**src/rtl/i2c_port_arbiter.sv**
```systemverilog
`default_nettype none
// ============================================================================
// Module   : i2c_port_arbiter
// Purpose  : Round-robin sharing of one I2C register-access controller among
//            NUM_REQ clients, with a per-transaction watchdog abort.
// Revision : 1.0
// ============================================================================
module i2c_port_arbiter #(
    parameter int NUM_REQ     = 2,
    parameter int TIMEOUT_CYC = 200000
) (
    input  logic                   clk,
    input  logic                   rstn,
    input  logic [NUM_REQ-1:0]     s_enable,
    input  logic [8*NUM_REQ-1:0]   s_reg_addr,
    input  logic [5*NUM_REQ-1:0]   s_reg_len,
    input  logic [8*NUM_REQ-1:0]   s_reg_wrdata,
    input  logic [NUM_REQ-1:0]     s_reg_rdwr,
    output logic [NUM_REQ-1:0]     s_done,
    output logic [NUM_REQ-1:0]     s_ack,
    output logic [7:0]             s_rddata,
    output logic [NUM_REQ-1:0]     grant,
    output logic                   busy,
    output logic                   timeout_err,
    output logic                   m_enable,
    output logic [7:0]             m_reg_addr,
    output logic [4:0]             m_reg_len,
    output logic [7:0]             m_reg_wrdata,
    output logic                   m_reg_rdwr,
    input  logic                   m_done,
    input  logic                   m_ack,
    input  logic [7:0]             m_rddata
);

    localparam int          c_IDX_W    = $clog2(NUM_REQ);
    localparam logic [23:0] c_CNT_LAST = 24'(TIMEOUT_CYC - 1);

    typedef enum logic [0:0] {
        ST_IDLE = 1'b0,
        ST_BUSY = 1'b1
    } state_t;

    state_t               r_state,    w_state;
    logic [NUM_REQ-1:0]   r_pending,  w_pending;
    logic [c_IDX_W-1:0]   r_last,     w_last;
    logic [c_IDX_W-1:0]   r_gidx,     w_gidx;
    logic [23:0]          r_cnt,      w_cnt;
    logic [NUM_REQ-1:0]   r_grant,    w_grant;
    logic                 r_busy,     w_busy;
    logic                 r_terr,     w_terr;
    logic                 r_m_enable, w_m_enable;
    logic [7:0]           r_m_addr,   w_m_addr;
    logic [4:0]           r_m_len,    w_m_len;
    logic [7:0]           r_m_wrdata, w_m_wrdata;
    logic                 r_m_rdwr,   w_m_rdwr;
    logic [NUM_REQ-1:0]   r_s_done,   w_s_done;
    logic [NUM_REQ-1:0]   r_s_ack,    w_s_ack;
    logic [7:0]           r_s_rddata, w_s_rddata;
    logic                 w_expire;
    logic                 w_found;
    logic [c_IDX_W-1:0]   w_pick;

    function automatic logic [c_IDX_W-1:0] rr_idx(input logic [c_IDX_W-1:0] base,
                                                   input int                 step);
        int t;
        t = (int'(base) + step) % NUM_REQ;
        return c_IDX_W'(t);
    endfunction

    // First pending client after the previous owner, wrapping modulo NUM_REQ.
    always_comb begin
        w_pick  = r_last;
        w_found = 1'b0;
        for (int k = 1; k <= NUM_REQ; k++) begin
            if (!w_found && r_pending[rr_idx(r_last, k)]) begin
                w_found = 1'b1;
                w_pick  = rr_idx(r_last, k);
            end
        end
    end

    always_comb begin
        w_state    = r_state;
        w_pending  = r_pending;
        w_last     = r_last;
        w_gidx     = r_gidx;
        w_cnt      = r_cnt;
        w_grant    = r_grant;
        w_busy     = r_busy;
        w_terr     = r_terr;
        w_m_enable = 1'b0;
        w_m_addr   = r_m_addr;
        w_m_len    = r_m_len;
        w_m_wrdata = r_m_wrdata;
        w_m_rdwr   = r_m_rdwr;
        w_s_done   = '0;
        w_s_ack    = r_s_ack;
        w_s_rddata = r_s_rddata;
        w_expire   = (r_cnt == c_CNT_LAST);

        case (r_state)
            ST_IDLE: begin
                if (|r_pending) begin
                    w_gidx          = w_pick;
                    w_grant         = '0;
                    w_grant[w_pick] = 1'b1;
                    w_m_addr        = s_reg_addr[8*w_pick +: 8];
                    w_m_len         = s_reg_len[5*w_pick +: 5];
                    w_m_wrdata      = s_reg_wrdata[8*w_pick +: 8];
                    w_m_rdwr        = s_reg_rdwr[w_pick];
                    w_m_enable      = 1'b1;
                    w_busy          = 1'b1;
                    w_cnt           = '0;
                    w_state         = ST_BUSY;
                end
            end
            ST_BUSY: begin
                // A real completion in the expiry cycle takes precedence over the abort.
                if (m_done || w_expire) begin
                    w_s_done[r_gidx]  = 1'b1;
                    w_s_ack[r_gidx]   = m_done & m_ack;
                    w_s_rddata        = m_done ? m_rddata : 8'h00;
                    w_terr            = r_terr | ~m_done;
                    w_pending[r_gidx] = 1'b0;
                    w_last            = r_gidx;
                    w_grant           = '0;
                    w_busy            = 1'b0;
                    w_cnt             = '0;
                    w_state           = ST_IDLE;
                end else begin
                    w_cnt = r_cnt + 24'd1;
                end
            end
            default: w_state = ST_IDLE;
        endcase

        // New requests win over the completion clear of the same cycle.
        w_pending = w_pending | s_enable;
    end

    always_ff @(posedge clk or negedge rstn) begin
        if (!rstn) begin
            r_state    <= ST_IDLE;
            r_pending  <= '0;
            r_last     <= c_IDX_W'(NUM_REQ - 1);
            r_gidx     <= '0;
            r_cnt      <= '0;
            r_grant    <= '0;
            r_busy     <= 1'b0;
            r_terr     <= 1'b0;
            r_m_enable <= 1'b0;
            r_m_addr   <= '0;
            r_m_len    <= '0;
            r_m_wrdata <= '0;
            r_m_rdwr   <= 1'b0;
            r_s_done   <= '0;
            r_s_ack    <= '0;
            r_s_rddata <= '0;
        end else begin
            r_state    <= w_state;
            r_pending  <= w_pending;
            r_last     <= w_last;
            r_gidx     <= w_gidx;
            r_cnt      <= w_cnt;
            r_grant    <= w_grant;
            r_busy     <= w_busy;
            r_terr     <= w_terr;
            r_m_enable <= w_m_enable;
            r_m_addr   <= w_m_addr;
            r_m_len    <= w_m_len;
            r_m_wrdata <= w_m_wrdata;
            r_m_rdwr   <= w_m_rdwr;
            r_s_done   <= w_s_done;
            r_s_ack    <= w_s_ack;
            r_s_rddata <= w_s_rddata;
        end
    end

    assign s_done       = r_s_done;
    assign s_ack        = r_s_ack;
    assign s_rddata     = r_s_rddata;
    assign grant        = r_grant;
    assign busy         = r_busy;
    assign timeout_err  = r_terr;
    assign m_enable     = r_m_enable;
    assign m_reg_addr   = r_m_addr;
    assign m_reg_len    = r_m_len;
    assign m_reg_wrdata = r_m_wrdata;
    assign m_reg_rdwr   = r_m_rdwr;

endmodule
`default_nettype wire

```
**config.mk**
```make
export PLATFORM = ihp-sg13g2
export DESIGN_NAME = i2c_port_arbiter
export DESIGN_NICKNAME = d
export VERILOG_FILES = /design/src/rtl/i2c_port_arbiter.sv
export SDC_FILE = /design/constraint.sdc
export NUM_CORES = 1
export LEC_CHECK = 0
export ABC_AREA = 1
export ABC_CLOCK_PERIOD_IN_PS = 3200
export BUFFER_PORTS_ARGS = -buffer_cell sg13g2_buf_2
export CORE_MARGIN = 24
export CORE_UTILIZATION = 56
export CTS_CLUSTER_SIZE = 7
export DETAILED_ROUTE_END_ITERATION = 7
export GPL_TIMING_DRIVEN = 0
export PLACE_DENSITY = 0.87
export SLEW_MARGIN = 15
export SYNTH_ARGS = -nofsm -noshare
export SYNTH_HDL_FRONTEND = slang
export SYNTH_SLANG_ARGS = --single-unit
```
**constraint.sdc**
```tcl
create_clock -name clk -period 3.2 [get_ports clk]
set_clock_uncertainty 0.2 [all_clocks]
set_input_delay 0.16 -clock clk [delete_from_list [all_inputs] [get_ports clk]]
set_output_delay 0.16 -clock clk [all_outputs]
set_load 0.1 [all_outputs]
```
After elaboration in Yosys (flattened, before gate mapping)
Cells that the tools add are included.
{"block": "word_totals", "regBits": 68, "wordCells": 80, "out_inout_bits": 39, "input_bits": 58}
{"block": "classes", "addsub": 3, "order_cmp": 6, "eq_ne": 3, "multipliers": 1, "n_reduce_logical": 9, "mux": 32, "n_shift": 3, "n_bitwise": 7}
{"operator": "24-bit 2-to-1 mux", "n": 2}
{"operator": "24-bit one-hot mux with 2 select lines", "n": 1}
{"operator": "16-bit by 5-bit variable part select with 8-bit output", "n": 2}
{"operator": "24-bit by 1-bit adder with 24-bit output, second input constant", "n": 1}
{"operator": "24-bit by 18-bit equality test with 1-bit output, second input constant", "n": 1}
{"operator": "1-bit 2-to-1 mux", "n": 16}
{"operator": "2-bit 2-to-1 mux", "n": 6}
{"operator": "10-bit by 5-bit variable part select with 5-bit output", "n": 1}
{"operator": "1-bit by 2-bit less-than comparator with 1-bit output, second input constant", "n": 4}
{"operator": "8-bit 2-to-1 mux", "n": 1}
{"operator": "2-bit AND reduction", "n": 3}
{"operator": "3-bit by 1-bit multiplier with 4-bit output, first input constant", "n": 1}
{"operator": "1-bit one-hot mux with 2 select lines", "n": 2}
{"operator": "2-bit one-hot mux with 2 select lines", "n": 1}
{"operator": "1-bit logical AND", "n": 3}
{"operator": "1-bit adder, second input constant", "n": 2}
{"operator": "2-bit bitwise AND", "n": 1}
{"operator": "2-bit bitwise mux", "n": 1}
{"operator": "1-bit demux with 1-bit select", "n": 2}
{"operator": "1-bit >= comparator, second input constant", "n": 2}
{"operator": "2-bit by 1-bit inequality test with 1-bit output, second input constant", "n": 1}
{"operator": "2-bit inequality test, second input constant", "n": 1}
{"operator": "1-bit NOT", "n": 2}
{"operator": "2-bit NOT", "n": 1}
{"operator": "other kinds (6)", "n": 6}

Logic depth before layout (Yosys ltp)
Gate-level depths: netlist of run 1.
{"block": "depth", "word_depth": 13, "ltp_mapped": 12, "ltp_nobuf": 11}

Least setup slack after synthesis of run 1
OpenSTA, ideal clock, no wires.
{"block": "synth_timing", "path_kind": "register to register", "start": "register r_cnt[12]", "end": "register r_cnt[23]", "path_buffers": 0, "arrival_time_ps": 996, "t_required_ps": 2881, "path_stages_with_launch": 10, "period_less_slack_ps": 1316, "setup_time_ps": 119, "slack_ps": 1884, "cell_sequence": "dfrbpq_1 > nand2_2 > nor2_2 > nand3_1 > nor3_2 > nand3_1 > nor3_2 > nand2_1 > nand2_1 > nor2b_2"}
{"block": "synth_between", "elab_chain_len": 4, "elab_cells_between_ends": 5, "classes_between": "add/sub (1); eq/ne (1); mux (2); reduce/logical (1)"}
{"element": "start, declared", "line_no": "47", "text": "logic [23:0] r_cnt, w_cnt;"}
{"element": "start signal, assigned", "line_no": "164", "text": "r_cnt <= w_cnt;"}
{"element": "parallel branches: the longest is 2 deep, another holds 24-bit by 1-bit adder with 24-bit output"}
{"element": "24-bit 2-to-1 mux (*)", "line_no": "119", "text": "if (m_done || w_expire) begin"}
{"element": "24-bit one-hot mux with 2 select lines (*)", "line_no": "101", "text": "case (r_state)"}
Every way passes the cells marked *.
A chain may end at the register's enable or synchronous reset.

Final worst setup path of run 1
{"block": "layout_timing", "start": "register r_pending[1]", "end": "register r_m_addr[5], in the netlist m_reg_addr[5]"}
{"block": "layout_between", "elab_chain_len": 7, "elab_cells_between_ends": 12, "classes_between": "shift (1); mux (7); reduce/logical (4)"}
{"element": "start, declared", "line_no": "44", "text": "logic [NUM_REQ-1:0] r_pending, w_pending;"}
{"element": "start signal, assigned", "line_no": "161", "text": "r_pending <= w_pending;"}
{"element": "1-bit 2-to-1 mux (implied by the code) (2 in a row)", "line_no": "75", "text": "if (!w_found && r_pending[rr_idx(r_last, k)]) begin"}
{"element": "1-bit 2-to-1 mux", "line_no": "75"}
{"element": "1-bit zero test", "line_no": "75"}
{"element": "1-bit logical AND", "line_no": "75"}
{"element": "1-bit 2-to-1 mux", "line_no": "75"}
{"element": "16-bit by 5-bit variable part select with 8-bit output", "line_no": "107", "text": "w_m_addr = s_reg_addr[8*w_pick +: 8];"}
{"element": "end signal, assigned", "line_no": "169", "text": "r_m_addr <= w_m_addr;"}
{"element": "end, declared", "line_no": "52", "text": "logic [7:0] r_m_addr, w_m_addr;"}
Several ways; a longest one is shown, not always the timed one. The select of a mux whose other input is x is not followed.

==> results of run 1 <==
==> worst register-to-register path: stages, from the launching register on <==
cell	delay [ns]
dfrbpq_1	0.21
nor2_1	0.08
nor2_2	0.13
inv_2	0.09
nor2_2	0.09
buf_1	0.18
buf_1	0.17
buf_1	0.20
a22oi_1	0.14
o21ai_1	0.09
dlygate4sd3_1	0.41
==> area by class of cell <==
type	count	area share, %
Buffer	7	0.849
Sequential cell	68	41.0
Multi-Input combinational cell	199	22.3
Inverter	68	4.71
Clock inverter	12	0.804
Clock buffer	17	4.83
Timing Repair Buffer	180	25.5
==> cells by family (layout without fill, tap and decap cells) <==
logic type	count (synthesis)	count (layout)	synth area share, %
AOI/OAI and AO/OA	72	72	12.6
buffers and inverters	75	284	8.08
DFF	68	68	59.6
and+or+nand+nor	127	127	19.7
==> layer usage <==
layer	wire (um)	part of all wire [%]
Metal2	8650	51
Metal3	6540	39
Metal4	1730	10
Metal5	4	0.024
==> stage by stage <==
| step | hold slack (ns) | util (%) |
|---|---|---|
| floorplan | 0.0533 | - |
| global placement | 0.0716 | 68.5 |
| detailed placement | 0.0765 | 70.0 |
| CTS | 0.0857 | 86.1 |
| global route | 0.119 | 86.1 |
| finish | 0.102 | 86.1 |
==> how the worst min path moves through the flow <==
| stage | end | slack (ns) | depth (start not counted) | from |
|---|---|---|---|---|
| finish | r_cnt[22] | 0.10 | 2 | r_cnt[22] |
| CTS | r_cnt[22] | 0.09 | 2 | r_cnt[22] |
| floorplan | r_pending[0] | 0.05 | 2 | s_enable[0] |
| global route | r_cnt[22] | 0.12 | 2 | r_cnt[22] |
| detailed placement | r_cnt[22] | 0.08 | 2 | r_cnt[22] |
| global placement | r_cnt[22] | 0.07 | 2 | r_cnt[22] |
==> cell usage after synthesis (all sizes together) <==
library cell  instances  share of area [%]
nor2b                 4               0.71
a21o                  4               0.91
inv                  68                6.8
nand4                 4               0.78
buf                   7                1.2
nand3                14                2.3
nand2b                2               0.32
nor2                 39                5.7
a22oi                22                4.3
and2                  1               0.16
a21oi                 8                1.3
nor3                 23                4.2
nand2                40                5.5
o21ai                38                6.2
dfrbpq               68                 60
==> sequential cells by signal, indices dropped and copies added, names as in the netlist <==
| name | count |
|---|---|
| r_cnt | 24 |
| m_reg_addr | 8 |
| m_reg_wrdata | 8 |
| s_rddata | 8 |
| m_reg_len | 5 |
| grant | 2 |
| r_pending | 2 |
| s_ack | 2 |
| s_done | 2 |
| busy | 1 |
| m_enable | 1 |
| m_reg_rdwr | 1 |
| r_gidx | 1 |
| r_last | 1 |
| r_state | 1 |
| timeout_err | 1 |
==> report_power, final <==
| part | total, W | switching [W] | internal, W |
|---|---|---|---|
| clock | 0.000644 | 0.000256 | 0.000388 |
| sequential | 0.00140 | 0.0000626 | 0.00134 |
| combinational | 0.000911 | 0.000635 | 0.000276 |
| total | 0.00296 | 0.000954 | 0.00200 |
==> what timing repair did <==
item	CTS	global route
setup buffers	0	0
hold endpoints to repair	36	0
hold buffers	65	0
==> results.txt, run 1 <==
Run status: finished with violations
Failing checks: fanout limit
Placed cells: 457
Initial drt markers: 488
Max-cap violation count: 0
Crit path DAT: 2.12 ns
Initial antenna violation count: 0
Metal3 Usage GRT: 14.9%
Worst r2r dst: m_reg_addr[5]
Clock sink count: 68
Commonest non-fill, non-tap cell in the layout: buf_2
FF-to-FF Start: r_pending[1]
Worst-path clk slew: 0.03 ns
Path depth of the worst reg2reg path: 10
I/O pin count: 97
Detail Route Antenna Nets: 0
Syn Area/Cell: 16.4 sq um
Ant diodes: 0
Family with the most delay on the worst path: buffers and inverters
Worst slack, placed: 1.55 ns
Ys Warns: 1
Setup Viol. Count Final: 0
RSZ-0062 raised after global routing: no
Starting Density: 59.3%
Worst path max stage delay: 0.41 ns
Crit-path max FO: 8
Post-route DRC: 0
Clock Latency Late Sink: 0.33 ns
DPL Wire Length: 10100 um
P per Cell Area: 364 nW/um^2
Mapped cell area: 5590 sq um
Lkg Pwr: 165 nW
Port Buffers: 96
Die H: 148 um
Library cells used by synthesis: 23
H-tree depth: 4
HP Class: reg2reg
Most used cell, CP: buf_1
Final wirelength: 16900 um
RePlAce Congestion: 0.589
Mapped Nets: 400
Row cnt: 25
Register bit count reported by yosys: 68
CP Class: reg2reg
Wire length per cell: 30.7 um
Final Max Slew Viols: 0
Req. time, crit path: 3.21 ns
Endpoints failing hold: 0
Max-Slew Margin vs Limit: 89.7%
Actual slew at the worst max-slew pin: 0.258 ns
Final min period: 2.11 ns
Clock root buffer: buf_4
Post-Syn Instances: 342
DRT Pass-1 Iters: 5
GRT overflow: 0
Die area: 21900 sq um
CP cell instances: nor2_1, nor2_2, inv_2, nor2_2, buf_1, buf_1, buf_1, a22oi_1, o21ai_1, dlygate4sd3_1
PostCTS Resize Cnt: 0
F_max: 0.475 GHz
CTS buffer count: 17
Core Area: 9430 sq um
CTS tree: built
Post-layout instance area: 8120 sq um
Die extent in x: 148 um
GRT Total Usage: 10.9%
GRT Max-Usage Layer: Metal2
Reg2Reg Setup Slack: 1.09 ns
Area Overhead vs Synth: 45.2%
CP endpoint kind: register
Area of the multi-input gates: 1810 sq um
Share of cells above drive strength 1: 25.4%
Fin crit share: 65.9%
CP max-delay cell: dlygate4sd3_1
Number of global-route vias before repair: 3418
Pwr Total: 0.00296 W
GR Layer Usage Metal4: 1.18%
Sequential cell area fraction in the yosys report: 59.6%
Register Area: 3330 sq um
Deepest clock path buffer count: 2
Nets: 599
Fillers: 280
Final setup slack of the worst path: 1.09 ns
DP Area: 6600 sq um
DR vias/cell: 6.26
VDD IR max: 4.77 mV
Worst setup path endpoint: m_reg_addr[5]
Global routing usage on Metal2: 29.5%
Buf/Inv on CP: 5
Critical Path Start: r_pending[1]
Vias after detailed routing: 3451
First-pass GRT wire length: 25800 um
Worst path depth: 10
Commonest cells after routing, fill and taps aside: buf_2 (97), inv_1 (75), dfrbpq_1 (68), dlygate4sd3_1 (65), o21ai_1 (38)
Total Neg Setup Slack: 0 ns
Largest net degree at the start of global routing: 17
Final non-filler cell total: 551
Max-fanout violation count: 1
CP Launch Type: register
Well tap count: 0
(Power assumes the default switching activity.)
==> inputs of run 2 (changes only) <==
- ABC_AREA: 1 -> 0
- ABC_CLOCK_PERIOD_IN_PS: 3200 -> 2200
- CORE_UTILIZATION: 56 -> 53
- PLACE_DENSITY: 0.87 -> 0.82
- clock period: 3.2 -> 2.2 ns (I/O delays scaled with it)
==> run 2 against run 1 <==
  * The flow still finishes with violations (fanout limit)
  * Worst setup slack got worse by 0.96 ns
  * Via count rose by 3.6%
  * Die area rose by 8.8%
  * Critical path depth did not move
  * Global-route usage fell by 1.1 points
  * Combinational power rose by 88%
  * Critical path type unchanged
  * Largest cell class unchanged
==> results.txt, run 2 <==
Fin crit share: 93.8%
Metal3 WL: 7180 um
Syn Area/Cell: 16.9 sq um
Ys Warns: 1
Max-Slew Margin vs Limit: 87.2%
DPL Wire Length: 10700 um
Total Neg Setup Slack: 0 ns
Cell taking the most area after synthesis: dfrbpq_1
End-of-flow core utilization: 78.9%
GRT overflow: 0
Port Buffers: 96
DR vias/cell: 6.25
Endpoints failing hold: 0
Hold path startpoint: timeout_err
Nets: 620
Deepest clock path buffer count: 2
Worst-path clk slew: 0.03 ns
Actual slew at the worst max-slew pin: 0.321 ns
Run status: finished with violations
Share of cells above drive strength 1: 22.2%
Most flops, register: r_cnt
Initial drt markers: 291
Max reg flops: 24
Req. time, crit path: 2.21 ns
Row cnt: 27
Metal2 WL: 8900 um
Hold_ws: 0.0810 ns
Crit-path max FO: 8
Highest Signal Layer: Metal5
Post-route DRC: 0
Metal4 WL: 1030 um
Main synth FF type: dfrbpq_1
Sequential cell area fraction in the yosys report: 55.6%
Ant diodes: 0
CP Launch Type: register
Count leader, synth: dfrbpq_1
Commonest non-fill, non-tap cell in the layout: buf_2
Clock root buffer: buf_4
Max-cap violation count: 0
Crit path DAT: 2.07 ns
FF-to-FF Start: r_cnt[1]
Register bit count reported by yosys: 68
Die area: 23800 sq um
Synth top area share: 55.6%
RSZ-0062 raised after global routing: no
First-pass GRT wire length: 26200 um
Most frequent cells after synthesis: dfrbpq_1 (68), a21oi_1 (46), nor2_1 (38)
Worst hold path depth: 1
Clock sink count: 68
Lkg Pwr: 228 nW
Failing checks: fanout limit
Mapped Nets: 412
Commonest cells after routing, fill and taps aside: buf_2 (102), dfrbpq_1 (68), dlygate4sd3_1 (60), a21oi_1 (46), buf_1 (42)
CP endpoint kind: register
Die extent in x: 154 um
CTS buffer count: 17
F_max: 0.485 GHz
H-tree depth: 4
Reg2Reg Setup Slack: 0.14 ns
Final min period: 2.06 ns
Detail Route Antenna Nets: 0
Core Area: 10800 sq um
Largest net degree at the start of global routing: 17
Area Overhead vs Synth: 42.7%
GRT Total Usage: 9.88%
Die H: 154 um
Worst Hold Path EP: timeout_err
Number of global-route vias before repair: 3557
Mapped cell area: 5990 sq um
Path depth of the worst reg2reg path: 10
RePlAce Congestion: 0.576
CTS tree: built
CP Class: reg2reg
Post-CTS Setup Inserts: 0
Worst r2r dst: s_rddata[0]
Final wirelength: 17100 um
Library cells used by synthesis: 27
Final Max Slew Viols: 0
Well tap count: 0
P per Cell Area: 553 nW/um^2
Clock Latency Late Sink: 0.33 ns
DRT Pass-1 Iters: 5
Max-fanout violation count: 1
Initial antenna violation count: 0
Wire length per cell: 29.9 um
I/O pin count: 97
HP Class: reg2reg
Area contributors post-synth: dfrbpq_1 (56%), a21oi_1 (7.0%), nor2_1 (4.6%)
Vias after detailed routing: 3574
Post-Syn Instances: 354
Setup Viol. Count Final: 0
VDD IR max: 6.06 mV
Starting Density: 55.3%
[run 2: cell types whose count changed in the layout (fill, tap and decap cells not counted), moves of 18 or more]
cell and change:
inv_1 -39, a21oi_1 +38, o21ai_1 -21, nor2b_1 +20, buf_1 +18, nand2_1 -18
[run 2: logic make-up (layout without fill, tap and decap cells)]
group	Yosys count	after routing	share of synthesized area, %
AOI/OAI and AO/OA	70	70	10.9
xor gates and xnor gates	18	18	4.36
buffers and inverters	44	262	5.88
DFF	68	68	55.6
muxes	3	3	0.909
and+or+nand+nor	151	151	22.4
[run 2: timing repair]
action | 4_1_cts | 5_1_grt
endpoints found under the setup margin | 15 | 18
hold endpoints to repair | 41 | 0
hold buffers | 60 | 0
resized for setup | 1 | 3
[run 2: how the worst max path moves through the flow]
stage / cells past startpoint / slack, ns / to / startpoint
3_5_place_dp: 13 / -0.009 / r_pending[0] / r_cnt[11]
5_1_grt: 13 / 0.03 / r_pending[1] / r_cnt[11]
3_3_place_gp: 7 / 0.67 / r_last / r_cnt[1]
6_report: 10 / 0.14 / s_rddata[0] / r_cnt[1]
2_1_floorplan: 7 / 0.80 / r_last / r_cnt[1]
4_1_cts: 13 / 0.06 / r_pending[0] / r_cnt[11]
[run 2: routing by layer]
layer,GRT usage [%],vias up
Metal1,-,1680
Metal2,25.8,1718
Metal3,14.7,173
Metal4,0.363,3
Metal5,0,-
[run 2: metrics by stage]
stage | worst slack [ns] | power (W) | area, sq um | std cells
3_3_place_gp | 0.673 | 0.00341 | 6860 | 450
3_5_place_dp | -0.00887 | 0.00347 | 7100 | 483
4_1_cts | 0.0588 | 0.00463 | 8540 | 572
2_1_floorplan | 0.799 | 0.00310 | 5990 | 354
5_1_grt | 0.0286 | 0.00489 | 8540 | 572
6_report | 0.137 | 0.00473 | 8540 | 572
[run 2: layout make-up]
| class | count | area (sq um) |
|---|---|---|
| sequential | 68 | 3330 |
| timing repair buffer | 189 | 2100 |
| inverter | 24 | 131 |
| fill | 381 | 2280 |
| multi-input combinational | 242 | 2310 |
| clock inverter | 12 | 65.3 |
| clock buffer | 17 | 392 |
| buffer | 20 | 221 |
[run 2: critical path: stages, from the launching register on]
cell	delay (ns)
dfrbpq_1	0.23
nand3_1	0.26
nor3_2	0.17
nand4_1	0.13
buf_4	0.11
buf_1	0.14
a21oi_2	0.12
buf_8	0.10
buf_8	0.07
o21ai_1	0.04
dlygate4sd3_1	0.38
[run 2: report_power, final]
part / internal [W] / switching, W / total (W)
logic: 0.000536 / 0.00118 / 0.00171
clock network: 0.000563 / 0.000365 / 0.000929
registers: 0.00198 / 0.000108 / 0.00208
total: 0.00308 / 0.00165 / 0.00473
==> inputs of run 3 (changes only) <==
- ABC_CLOCK_PERIOD_IN_PS: 2200 -> 2300
- CORE_UTILIZATION: 53 -> 54
- CTS_BUF_LIST: unset -> sg13g2_buf_8
- PLACE_DENSITY: 0.82 -> 0.83
- RECOVER_POWER: unset -> 25
- clock period: 2.2 -> 2.3 ns (I/O delays scaled with it)
==> run 3 against run 2 <==
  * The flow still finishes with violations (fanout limit)
  * Worst setup slack got worse by 0.035 ns
  * Global-route usage fell by 0.22 points
  * Count of clock-buffer cells in the layout did not move
  * Cell count decreased by 0.70%
  * Via count decreased by 3.0%
  * Non-clock buffer count fell by 4
  * Critical endpoint is now r_pending[0]
  * Highest routed layer is now Metal4
==> results.txt, run 3 (synthesis results as in run 2) <==
Final setup slack of the worst path: 0.102 ns
Worst r2r dst: r_pending[0]
Final min period: 2.20 ns
I/O pin count: 97
Worst slack, placed: 0.0656 ns
Fillers: 361
Crit-path max FO: 8
Critical Path Start: r_cnt[11]
Reg2Reg Setup Slack: 0.10 ns
Endpoints failing hold: 0
Lkg Pwr: 225 nW
Initial drt markers: 326
Clock sink count: 68
CP Launch Type: register
Sw Pwr: 0.00156 W
Starting Density: 55.8%
Crit path DAT: 2.09 ns
Total Neg Setup Slack: 0 ns
DRT Pass-1 Iters: 4
HP Class: in2reg
Max reg flops: 24
RePlAce Congestion: 0.563
Max-Slew Margin vs Limit: 82.8%
P per Cell Area: 532 nW/um^2
Commonest non-fill, non-tap cell in the layout: buf_2
Path depth of the worst reg2reg path: 13
Deepest clock path buffer count: 2
RSZ-0062 raised after global routing: no
Worst-path clk slew: 0.03 ns
Share of cells above drive strength 1: 21.5%
GRT overflow: 0
Reg power frac: 44.3%
CP Class: reg2reg
Number of global-route vias before repair: 3481
Die area: 23500 sq um
CP endpoint kind: register
F_max: 0.455 GHz
Die H: 153 um
Max-cap violation count: 0
Hold path startpoint: m_done
Clk pwr share: 19.9%
Most flops, register: r_cnt
Post-CTS Setup Inserts: 0
Placed cells: 484
Row cnt: 27
Worst hold path depth: 5
Internal power: 0.00295 W
Actual slew at the worst max-slew pin: 0.430 ns
Ant diodes: 0
Register Area: 3330 sq um
Wire length per cell: 28.9 um
Commonest cells after routing, fill and taps aside: buf_2 (97), dfrbpq_1 (68), dlygate4sd3_1 (55), buf_1 (48), a21oi_1 (46)
Largest net degree at the start of global routing: 17
Area of the multi-input gates: 2310 sq um
Pwr Total: 0.00451 W
Worst Hold Path EP: s_rddata[0]
First-pass GRT wire length: 25400 um
Area Overhead vs Synth: 41.4%
CTS buffer count: 17
VDD IR max: 7.18 mV
Final wirelength: 16400 um
Core Area: 10700 sq um
Port Buffers: 96
Detail Route Antenna Nets: 0
H-tree depth: 4
Run status: finished with violations
Sw Share: 34.6%
GRT Total Usage: 9.67%
Die extent in x: 153 um
Req. time, crit path: 2.19 ns
Vias after detailed routing: 3465
Max-fanout violation count: 1
Initial antenna violation count: 0
DPL Wire Length: 10700 um
Post-route DRC: 0
Final non-filler cell total: 568
Clock root buffer: buf_8
Final Max Slew Viols: 0
Fin crit share: 95.6%
FF-to-FF Start: r_cnt[11]
DR vias/cell: 6.10
Failing checks: fanout limit
Combinational Power Share: 35.8%
Well tap count: 0
Setup Viol. Count Final: 0
Nets: 616
CTS tree: built
Clock Latency Late Sink: 0.22 ns
run 3: area by class of cell:
type	instances	area share, %
timing repair buffer	185	23.8
inverter	24	1.54
sequential	68	39.3
multi-input combinational	242	27.2
buffer	20	2.61
clock inverter	12	0.771
clock buffer	17	4.73
run 3: through the flow:
stage / utilization [%] / hold WS (ns) / instance area, sq um
after global placement: 63.9 / 0.0723 / 6860
after floorplan: - / 0.0106 / 5990
final: 78.9 / 0.0547 / 8470
after CTS: 79.0 / 0.0389 / 8470
after global routing: 78.9 / 0.0355 / 8470
after detailed placement: 66.2 / 0.0788 / 7110
run 3: per-layer routing:
metal   up-vias  global-route usage [%]  wire length [um]
Metal3      160                    14.3              6990
Metal5        -                       0                 0
Metal1     1682                       -                 -
Metal2     1623                    25.4              8600
Metal4        0                   0.211               813
run 3: worst max-delay path, cell delays in order, from the launching register on:
cell and delay (ns):
dfrbpq_1 0.17, buf_2 0.08, buf_1 0.16, nand3_1 0.17
nor3_2 0.16, nand4_1 0.13, buf_4 0.11, buf_1 0.15
a21oi_2 0.11, buf_8 0.09, buf_2 0.15, buf_8 0.11
buf_1 0.17, a22oi_1 0.11
run 3: worst max path at each step:
stage | to | slack (ns) | cells past startpoint
after CTS | r_pending[1] | 0.06 | 13
after floorplan | r_last | 0.90 | 7
after detailed placement | r_pending[1] | 0.07 | 13
after global placement | r_last | 0.77 | 7
after global routing | r_pending[0] | 0.007 | 13
final | r_pending[0] | 0.10 | 13
run 3: what timing repair did:
| action | in CTS | in global routing |
|---|---|---|
| gates resized for setup | 0 | 1 |
| endpoints found under the hold margin | 34 | 0 |
| hold buffers | 55 | 0 |
| setup endpoints to repair | 0 | 16 |
run 3: power groups by stage:
stage	logic, W	registers, W	clock network, W
2_1_floorplan	0.000299	0.00267	0
3_3_place_gp	0.00127	0.00198	0
3_5_place_dp	0.00134	0.00199	0
4_1_cts	0.00155	0.00198	0.000897
5_1_grt	0.00169	0.00201	0.000956
6_report	0.00161	0.00200	0.000897
